$ cat src/rtl/sonic_sysid_rd_timer.sv
// sonic_sysid_rd_timer: loadable 8-bit down-counter that stops at zero and flags it.
module sonic_sysid_rd_timer (
  input  logic       clock,
  input  logic       reset,
  input  logic       i_load,
  input  logic [7:0] i_value,
  input  logic       i_dec,
  output logic [7:0] o_count,
  output logic       o_zero
);
  logic [7:0] r_count;
  always_ff @(posedge clock) begin
    if (reset) r_count <= '0;
    else if (i_load) r_count <= i_value;
    else if (i_dec && r_count != 8'd0) r_count <= r_count - 8'd1;
  end
  assign o_count = r_count;
  assign o_zero  = r_count == 8'd0;
endmodule

$ cat config.mk
export PLATFORM = asap7
export DESIGN_NAME = sonic_sysid_rd_timer
export DESIGN_NICKNAME = d
export VERILOG_FILES = /design/src/rtl/sonic_sysid_rd_timer.sv
export SDC_FILE = /design/constraint.sdc
export NUM_CORES = 1
export LEC_CHECK = 0
export BUFFER_PORTS_ARGS = -buffer_cell BUFx3_ASAP7_75t_R
export CAP_MARGIN = 20
export CELL_PAD_IN_SITES_DETAIL_PLACEMENT = 0
export CELL_PAD_IN_SITES_GLOBAL_PLACEMENT = 2
export CORE_MARGIN = 1
export CORE_UTILIZATION = 27
export CORNER = BC
export CTS_CLUSTER_SIZE = 12
export DETAILED_ROUTE_END_ITERATION = 12
export GPL_TIMING_DRIVEN = 0
export HOLD_SLACK_MARGIN = 3.0
export PLACE_DENSITY_LB_ADDON = 0.3
export SLEW_MARGIN = 40
export SYNTH_ARGS = -nofsm -noshare
export SYNTH_HDL_FRONTEND = slang
export SYNTH_SLANG_ARGS = --single-unit
$ cat constraint.sdc
# times in ps, capacitances in fF
create_clock -name clock -period 180 [get_ports clock]
set_clock_uncertainty 10 [all_clocks]
set_input_delay 18 -clock clock [delete_from_list [all_inputs] [get_ports clock]]
set_output_delay 18 -clock clock [all_outputs]
set_load 0.5 [all_outputs]
# ---- Word-level counts from Yosys, hierarchy flattened
# Cells that the tools add are included.
dict set report word_totals {
  regBits 8
  in_bits 12
  output_inout_bits 9
  elab_cells 8
}
dict set report op_classes {
  add_sub_neg 1
  mux 2
  reduce_logical 4
}
# operator n
set ops {}
lappend ops {{$mux 8} 2}
lappend ops {{$logic_not 8->1} 1}
lappend ops {{$reduce_bool 8->1} 1}
lappend ops {{$sub 8x1->8 const B} 1}
lappend ops {{$reduce_bool 2->1} 1}
lappend ops {{$logic_and 1x1->1} 1}

# ---- Logic depth before layout (Yosys ltp)
# Gate-level depths: netlist of run 1.
dict set report logic_depth {
  depth_word 4
  mapped_depth 5
  mapped_depth_nobuf 4
}

# ---- Least setup slack after synthesis of run 1
# Ideal clock, no wire load.
dict set report synth_path {
  kind {register to register}
  start {register r_count[0] (netlist: o_count[0])}
  end {register r_count[1] (netlist: o_count[1])}
  setup_time_ps 15.3
  arrival_ps 152.9
  t_required_ps 154.7
  slack_ps 1.8
  path_stages_with_launch 6
  n_path_buf 1
  period_less_slack_ps 178.2
  path_cell_list {DFFHQNx1 AND4x2 BUFx6f AOI211x1 AO221x1 NOR2x1}
}
dict set report synth_between {
  elab_chain_cells 3
  word_cells_on_any_way 6
  cone_classes {1 x add/sub; 2 x mux; 3 x reduce/logical}
}
# element line
set synth_lines {}
lappend synth_lines {{start: declaration} 11} ;# logic [7:0] r_count;
lappend synth_lines {{start signal: assignment} 14} ;# else if (i_load) r_count <= i_value;
lappend synth_lines {{start signal: assignment} 15} ;# else if (i_dec && r_count != 8'd0) r_count <= r_count - 8'd1;
lappend synth_lines {{$sub 8x1->8 or $reduce_bool 8->1 (tied branches)} 15}
lappend synth_lines {{$mux 8 or $logic_and 1x1->1 (tied branches)} 15}
lappend synth_lines {{$mux 8 or $reduce_bool 2->1 (tied branches)} --}
# Several ways; a longest one is shown, not always the timed one. The select of a mux whose other input is x is not followed.
# A chain may end at the register's enable or synchronous reset.

# ---- Final worst setup path of run 1
dict set report layout_path {
  start {register r_count[2] (netlist: o_count[2])}
  end {register r_count[6] (netlist: o_count[6])}
}
# Same word-level chain as after synthesis.

==> impl_metrics.ini, run 1 <==
[outcome]
outcome = finished, final reports clean

[detailed_routing]
drc = 0
routed_wire_length_per_instance_um = 1.29
drt.antenna.violating_nets = 0
drt_iter0_drc = 8
num_vias = 748
avgViaCountPerCell = 5.23
detail_route.first_pass.iterations = 2
finalWirelength_um = 185

[floorplan]
die-height_um = 7.51
io-pin-count = 21
floorplan.rows = 20
die-area_um2 = 56.4
floorplan.initialDensity_pct = 27.9
die_width_um = 7.51
core_region_area_um2 = 29.5

[synthesis]
synth.lib_cells_used.distinct = 24
yosysWarningCount = 1
synth-seq-cells = 8
synth.cell_area_um2 = 8.21
synthesis.instances = 68
synth.cells.most_frequent = INVx1, DFFHQNx1, AND4x1, AO21x1
synthMostInstantiatedCell = INVx1
synth_top_area_share_pct = 28.4
yosysSeqAreaShare_pct = 28.4
largest_cells_by_area_after_synthesis = DFFHQNx1, INVx1, AOI211x1
postSynthNetCount = 80
syn_area_per_cell_um2 = 0.121
asyncSetResetFlopFracSynth_pct = 0
ys.flop_type = DFFHQNx1
synthDominantAreaCellType = DFFHQNx1

[cells_and_area]
ant_diodes = 0
post_route_cells_drive_above_1_share_pct = 51.5
layout_filler_cell_count = 177
area_growth_syn_to_layout_pct = 50.3
largest_register_ff_count = 8
utilization_pct = 41.9
layout_net_count = 117

[sta]
hold_viol_final = 0
timing.fmax_mhz = 5700
maxSlewHeadroom_pct = 84.1
finalSetupViolations = 0
worst_slew_pin_slew_ps = 50.8
finalMaxSlewViolations = 0
grt_setup_unrepaired = false
final_min_period_over_clock_period_pct = 97.4
finalWorstPathRequiredPeriod_ps = 175
post-route-worst-setup-slack_ps = 4.66

[worst_setup_path]
timing.critical_path.from_type = register
largest_driver_fanout_on_the_critical_path = 8
cp.buffers_inverters = 2
crit_required_ps = 192
worstPathCellList = AND4x2 -> BUFx6f -> AND5x1 -> AOI22x1 -> AOI21x1 -> BUFx2
crit_family = simple AND/OR/NAND/NOR gates
arrival_time_of_data_at_the_critical_path_endpoint_ps = 187
worst_setup_path_end_kind = register
crit_path_class = register to register
cp_slowest_cell = DFFHQNx1
critical-path-max-stage-delay_ps = 42

[clock_network]
maximum_count_of_clock_buffers_along_a_single_path = 2
clk_pin_slew_ps = 12
ctsHtreeMaxLevel = 1
cts_tree = built
cts_root_cell = BUFx2
cts_inserted_buffers = 3
worst_skew_pair_later_pin_latency_ps = 28
cts.sinks = 8

[grt]
grt_start_max_net_pins = 11
global_route.overflow_total = 0
grt_first_pass_wirelength_um = 298
grt_util_all_layers_pct = 4.11
via_count_of_the_first_global_routing_pass = 733

[placement]
gp_routability_congestion = 0.465
dp_hpwl_um = 140
place_worst_setup_slack_ps = -9.21
place.port_buffers = 20

[pwr]
leakage_nw = 6.95
peakVddDrop_v = 0.00713
fin_total_pwr_mw = 0.227
power-per-cell-area_nw_per_um2 = 18400

[min_path]
hp-class = primary input to register

[flow_run]
cap_viol_max_count = 0
cells by family (layout without fill, tap and decap cells):
| family | after synthesis | in the layout | share of synthesized area [%] |
|---|---|---|---|
| compound gates | 22 | 22 | 32.0 |
| xor+xnor | 1 | 1 | 1.95 |
| buf+inv | 16 | 51 | 10.7 |
| flops | 8 | 8 | 28.4 |
| simple gates | 21 | 21 | 27.0 |
cell type report:
class	count	area, um2	share of cell area (%)
multi-input cells	44	5.00	40.5
clock buffers	3	0.219	1.77
inverters	13	0.569	4.61
flip-flops and latches	8	2.35	19.0
well taps	40	1.17	9.46
plain buffers	3	0.306	2.48
repair buffers	32	2.73	22.1
layout by cell type (no fill, tap or decap):
master,Yosys,layout
XNOR2x2,1,1
AND4x1,5,5
DFFHQNx1,8,7
AOI211x1,3,3
AND5x1,1,1
NAND2x1,1,1
OR3x1,2,2
DFFHQNx2,0,1
AND2x2,3,3
INVx1,13,13
OAI21x1,1,1
OA21x2,4,4
AO221x1,2,2
NOR3x1,2,2
BUFx2,1,9
AO21x1,5,5
OA211x2,4,4
NOR2x1,2,2
BUFx3,1,28
NAND3x1,1,1
AOI22x1,1,1
AOI21x1,2,2
AND3x1,2,2
BUFx6f,1,1
AND4x2,2,2
power breakdown:
group / switching (mW) / internal, mW
clock network: 0.0234 / 0.0224
logic: 0.0426 / 0.0581
registers: 0.00482 / 0.0752
per-layer routing:
metal  vias up  wire length [um]  track usage [%]
M1         316                 -                -
M2         392                83             8.77
M3          27                79             7.32
M4          13                11             1.87
M5           0                10             2.35
M6           0                 0                0
M7           -                 0                0
tightest hold or removal path, delay by kind of cell:
kind	cells	cell delay [ps]
buffers and inverters	1	9
AOI/OAI and AO/OA	2	26
per-stage QoR:
stage | hold slack (ps) | std cells | cell area [um2] | TNS (ps)
floorplan | 2.73 | 68 | 8.21 | 0
global placement | 16.9 | 128 | 11.1 | -23.3
detailed placement | 16.7 | 128 | 11.1 | -19.8
CTS | 3.79 | 138 | 11.9 | 0
global route | 3.71 | 143 | 12.3 | 0
finish | 4.61 | 143 | 12.3 | 0
final timing paths:
check                           cells after the start                     from                 endpoint  slack, ps
worst min register to register                      2  o_count[3]$_SDFFE_PP0P_  o_count[3]$_SDFFE_PP0P_         44
worst max register to register                      6  o_count[2]$_SDFFE_PP0P_  o_count[6]$_SDFFE_PP0P_          5
worst max-delay path                                6  o_count[2]$_SDFFE_PP0P_  o_count[6]$_SDFFE_PP0P_          5
worst min-delay path                                3               i_value[2]  o_count[2]$_SDFFE_PP0P_          5
repair_timing:
action / CTS / global route
hold buffers: 5 / 0
pin swaps: 0 / 1
resized for setup: 1 / 0
setup endpoints to repair: 3 / 2
setup buffers: 2 / 5
endpoints found under the hold margin: 5 / 0
(Power assumes the default switching activity.)
==> run 2: changes to the inputs <==
--- a/config.mk
+++ b/config.mk
@@ -10,7 +10,7 @@
 export CELL_PAD_IN_SITES_DETAIL_PLACEMENT = 0
 export CELL_PAD_IN_SITES_GLOBAL_PLACEMENT = 2
 export CORE_MARGIN = 1
-export CORE_UTILIZATION = 27
+export CORE_UTILIZATION = 30
 export CORNER = BC
 export CTS_CLUSTER_SIZE = 12
 export DETAILED_ROUTE_END_ITERATION = 12
==> constraint.sdc (replaced) <==
# times in ps, capacitances in fF
create_clock -name clock -period 170 [get_ports clock]
set_clock_uncertainty 10 [all_clocks]
set_input_delay 17 -clock clock [delete_from_list [all_inputs] [get_ports clock]]
set_output_delay 17 -clock clock [all_outputs]
set_load 0.5 [all_outputs]
==> run 2 against run 1 <==
Critical endpoint unchanged; sequential power is 4.4% higher; non-clock buffer count is 7 higher; flip-flop and latch count stayed put; worst setup slack worse by 1.7 ps; combinational power is 15% higher; sequential share of layout area is 0.86 points lower; critical path type unchanged; maximum frequency is 5.0% higher; total power is 9.7% higher; wire length is 4.9% higher; via count is 5.7% higher.
==> impl_metrics.ini, run 2 (synthesis results as in run 1) <==
[outcome]
outcome = finished, final reports clean

[worst_setup_path]
regToRegStartpoint = o_count[2]$_SDFFE_PP0P_
worstPathCellList = AND4x2 -> BUFx6f -> AND5x1 -> AOI22x1 -> AOI21x1 -> BUFx2
arrival_time_of_data_at_the_critical_path_endpoint_ps = 179
timing.critical_path.from_type = register
critical_path_cell_count = 6
crit_family = simple AND/OR/NAND/NOR gates
cp_slowest_cell = DFFHQNx1
regToRegSetupSlack_ps = 3
crit_path_class = register to register
crit_required_ps = 182
largest_driver_fanout_on_the_critical_path = 7
timing.reg2reg.worst_path_depth = 6
cp.buffers_inverters = 2
worst_setup_path_end_kind = register
critical-path-max-stage-delay_ps = 41
worstReg2RegEnd = o_count[6]$_SDFFE_PP0P_

[detailed_routing]
drt.antenna.violating_nets = 0
avgViaCountPerCell = 5.34
drt_iter0_drc = 11
drc = 0
detail_route.first_pass.iterations = 2
routed_wire_length_per_instance_um = 1.31
finalWirelength_um = 194
num_vias = 791

[floorplan]
floorplan.initialDensity_pct = 30.9
die-area_um2 = 52.3
die-height_um = 7.23
io-pin-count = 21
core_region_area_um2 = 26.6
die_width_um = 7.23
floorplan.rows = 19

[grt]
grt.m4_usage_pct = 1.87
global_route.overflow_total = 0
global_route.peak_usage_layer = M2
grt_start_max_net_pins = 11
m2_track_demand_over_resource_in_global_routing_pct = 10.4
via_count_of_the_first_global_routing_pass = 829
grt_util_all_layers_pct = 5.09
grt_use_m3_pct = 9.81
grt_first_pass_wirelength_um = 337

[placement]
gp_routability_congestion = 0.458
place_worst_setup_slack_ps = -20.1
placed_area_um2 = 11.1
place.port_buffers = 20
dp_hpwl_um = 142

[sta]
final_min_period_over_clock_period_pct = 98.3
finalSetupViolations = 0
hold_viol_final = 0
worst_slew_pin_slew_ps = 50.5
finalWorstPathRequiredPeriod_ps = 167
maxSlewHeadroom_pct = 84.2
finalMaxSlewViolations = 0
hold_slack_ps = 4.58
grt_setup_unrepaired = true
setup_tns_ps = 0
post-route-worst-setup-slack_ps = 2.94
timing.fmax_mhz = 5990

[cells_and_area]
largest_register_ff_count = 8
multi_input_area_um2 = 5.06
area_growth_syn_to_layout_pct = 57.4
ant_diodes = 0
final-seq-area_um2 = 2.35
layout_filler_cell_count = 180
layout_net_count = 124
final_common_cell = BUFx3
post_route_cells_drive_above_1_share_pct = 54.5
fin_area_um2 = 12.9
most-common-layout-cells = BUFx3, INVx1, BUFx2

[clock_network]
worst_skew_pair_later_pin_latency_ps = 28
ctsHtreeMaxLevel = 1
maximum_count_of_clock_buffers_along_a_single_path = 2
cts_root_cell = BUFx2
cts_inserted_buffers = 3
cts_tree = built
clk_pin_slew_ps = 11
cts.sinks = 8

[min_path]
hp-class = primary input to register
min_from = i_value[3]
worstHoldPathCells = 4
whs_endpoint = o_count[3]$_SDFFE_PP0P_

[pwr]
peakVddDrop_v = 0.00576
fin_total_pwr_mw = 0.249
power-per-cell-area_nw_per_um2 = 19200
leakage_nw = 7.63

[flow_run]
cap_viol_max_count = 0
## run 2: layout make-up
type / instances / area share (%)
Multi-Input combinational cell: 44 / 39.2
Timing Repair Buffer: 39 / 25.6
Sequential cell: 8 / 18.2
Tap cell: 38 / 8.58
Inverter: 13 / 4.40
Buffer: 3 / 2.37
Clock buffer: 3 / 1.69
## run 2: per-layer routing
layer  share of wire (%)  routed length (um)  vias to the layer above
M1                     -                   -                      330
M2                    37                  72                      409
M3                    47                  91                       40
M4                   9.3                  18                       12
M5                   5.7                  11                        0
M6                     0                   0                        0
M7                     0                   0                        -
## run 2: timing repair
action                                  4_1_cts  5_1_grt
pin swaps                                     0        2
hold endpoints to repair                      6        1
endpoints found under the setup margin        7        3
resized for setup                             1        1
hold buffers                                  6        1
setup buffers                                 9        3
## run 2: how the worst max path moves through the flow
stage                                          to                     from
after floorplan           o_count[1]$_SDFFE_PP0P_  o_count[0]$_SDFFE_PP0P_
after global placement    o_count[1]$_SDFFE_PP0P_  o_count[0]$_SDFFE_PP0P_
after detailed placement  o_count[1]$_SDFFE_PP0P_  o_count[0]$_SDFFE_PP0P_
after CTS                                  o_zero  o_count[6]$_SDFFE_PP0P_
after global routing      o_count[6]$_SDFFE_PP0P_  o_count[2]$_SDFFE_PP0P_
final                     o_count[6]$_SDFFE_PP0P_  o_count[2]$_SDFFE_PP0P_
## run 2: metrics by stage
step | utilization (%) | cells
after global placement | 41.6 | 126
final | 48.6 | 148
after global routing | 48.6 | 148
after CTS | 47.1 | 144
after detailed placement | 41.6 | 126
after floorplan | - | 68
## run 2: worst register-to-register path: stages, from the launching register on
cell and delay, ps:
DFFHQNx1 41, AND4x2 30, BUFx6f 16, AND5x1 32
AOI22x1 10, AOI21x1 9, BUFx2 13
## run 2: power by group
group,switching (mW),leakage [nW],internal (mW)
clock,0.0257,0.130,0.0237
sequential,0.00397,1.32,0.0796
combinational,0.0484,6.18,0.0672
==> run 3: changes to the inputs <==
--- a/config.mk
+++ b/config.mk
@@ -5,12 +5,12 @@
 export SDC_FILE = /design/constraint.sdc
 export NUM_CORES = 1
 export LEC_CHECK = 0
-export BUFFER_PORTS_ARGS = -buffer_cell BUFx3_ASAP7_75t_R
+export BUFFER_PORTS_ARGS = -buffer_cell BUFx2_ASAP7_75t_R
 export CAP_MARGIN = 20
 export CELL_PAD_IN_SITES_DETAIL_PLACEMENT = 0
 export CELL_PAD_IN_SITES_GLOBAL_PLACEMENT = 2
 export CORE_MARGIN = 1
-export CORE_UTILIZATION = 30
+export CORE_UTILIZATION = 32
 export CORNER = BC
 export CTS_CLUSTER_SIZE = 12
 export DETAILED_ROUTE_END_ITERATION = 12
==> constraint.sdc (replaced) <==
# times in ps, capacitances in fF
create_clock -name clock -period 206 [get_ports clock]
set_clock_uncertainty 10 [all_clocks]
set_input_delay 20.6 -clock clock [delete_from_list [all_inputs] [get_ports clock]]
set_output_delay 20.6 -clock clock [all_outputs]
set_load 0.5 [all_outputs]
==> run 3 against run 2 <==
Utilization fell by 2.6 points; cell area shrank 13%; die area decreased by 4.5%; worst setup slack gained 10 ps; clock power decreased by 18%; sequential power shrank 14%; final cell count fell by 11%; critical path depth shrank 2; total power shrank 27%; critical endpoint is now o_zero.
==> impl_metrics.ini, run 3 (synthesis results as in run 1) <==
[sta]
worst_slew_pin_slew_ps = 48.6
hold_slack_ps = 6.56
setup_tns_ps = 0
finalWorstPathRequiredPeriod_ps = 193
finalMaxSlewViolations = 0
hold_viol_final = 0
finalSetupViolations = 0
grt_setup_unrepaired = false
timing.fmax_mhz = 5190
maxSlewHeadroom_pct = 84.8
final_min_period_over_clock_period_pct = 93.6

[placement]
dp_hpwl_um = 137
place.port_buffers = 20
gp_routability_congestion = 0.465
placed_area_um2 = 10.7

[worst_setup_path]
worstReg2RegEnd = o_count[6]$_SDFFE_PP0P_
worstSetupStartpoint = o_count[0]$_SDFFE_PP0P_
regToRegSetupSlack_ps = 15
timing.reg2reg.worst_path_depth = 6
worst_setup_path_end_kind = output port
timing.critical_path.from_type = register
largest_driver_fanout_on_the_critical_path = 10
crit_path_class = register to output port
regToRegStartpoint = o_count[0]$_SDFFE_PP0P_
crit_required_ps = 175
arrival_time_of_data_at_the_critical_path_endpoint_ps = 162

[min_path]
whs_endpoint = o_count[4]$_SDFFE_PP0P_
hp-class = primary input to register
worstHoldPathCells = 3
min_from = i_value[4]

[grt]
via_count_of_the_first_global_routing_pass = 701
grt_first_pass_wirelength_um = 307
grt_start_max_net_pins = 11
global_route.overflow_total = 0
grt_util_all_layers_pct = 4.99

[clock_network]
ctsHtreeMaxLevel = 1
maximum_count_of_clock_buffers_along_a_single_path = 2
postCtsResizedCells = 0
cts_inserted_buffers = 3
cts.sinks = 8
worst_skew_pair_later_pin_latency_ps = 28
clk_pin_slew_ps = 12
cts_root_cell = BUFx2
cts_tree = built

[detailed_routing]
drt.antenna.violating_nets = 0
finalWirelength_um = 181
routed_wire_length_per_instance_um = 1.38
num_vias = 698
drc = 0
drt_iter0_drc = 15
avgViaCountPerCell = 5.33
detail_route.first_pass.iterations = 2

[cells_and_area]
post_route_cells_drive_above_1_share_pct = 46.3
ant_diodes = 0
most-common-layout-cells = BUFx2, INVx1, DFFHQNx1
largest_register_ff_count = 8
layout_filler_cell_count = 153
utilization_pct = 46.0
layout_net_count = 109
area_growth_syn_to_layout_pct = 36.8
final_common_cell = BUFx2
fin_area_um2 = 11.2

[outcome]
outcome = finished, final reports clean

[floorplan]
floorplan.initialDensity_pct = 33.6
core_region_area_um2 = 24.4
die_width_um = 7.06
die-height_um = 7.06
die-area_um2 = 49.9
io-pin-count = 21
floorplan.rows = 18

[pwr]
leakage_nw = 5.90
fin_total_pwr_mw = 0.183
peakVddDrop_v = 0.00472
power-per-cell-area_nw_per_um2 = 16300

[flow_run]
cap_viol_max_count = 0
## run 3: area by class of cell
class / instances / area, um2 / share of cell area [%]
multi-input combinational: 44 / 5.00 / 44.5
sequential: 8 / 2.33 / 20.8
timing repair buffer: 24 / 1.75 / 15.6
tap: 36 / 1.05 / 9.35
inverter: 13 / 0.569 / 5.06
buffer: 3 / 0.306 / 2.73
clock buffer: 3 / 0.219 / 1.95
## run 3: worst max path at each step
stage	end	slack, ps
6_report	o_zero	13
3_5_place_dp	o_count[1]$_SDFFE_PP0P_	15
4_1_cts	o_zero	13
5_1_grt	o_zero	7
3_3_place_gp	o_count[5]$_SDFFE_PP0P_	15
2_1_floorplan	o_count[1]$_SDFFE_PP0P_	28
## run 3: through the flow
stage	cells	setup slack, ps
detailed placement	124	15.0
global route	131	7.29
global placement	124	15.4
CTS	131	12.5
finish	131	13.2
floorplan	68	27.8
## run 3: layer usage
layer	track usage [%]	vias to the layer above	routed length, um
M2	11.4	355	86
M6	0	0	0
M7	0	-	0
M5	2.90	0	11
M4	2.00	16	9
M1	-	300	-
M3	8.48	27	74
## run 3: timing repair
item | 4_1_cts | 5_1_grt
endpoints found under the hold margin | 2 | 0
hold buffers | 4 | 0
setup buffers | 0 | 0
## run 3: report_power, final
group,internal [mW],switching [mW],leakage [nW]
combinational,0.0377,0.0328,4.49
sequential,0.0654,0.00621,1.28
clock,0.0196,0.0210,0.130
total,0.123,0.0600,5.90
## run 3: critical path, cell delays in order (launching register included)
cell      delay [ps]
DFFHQNx1          52
AND4x2            36
BUFx6f            19
AND2x2            15
BUFx2             12
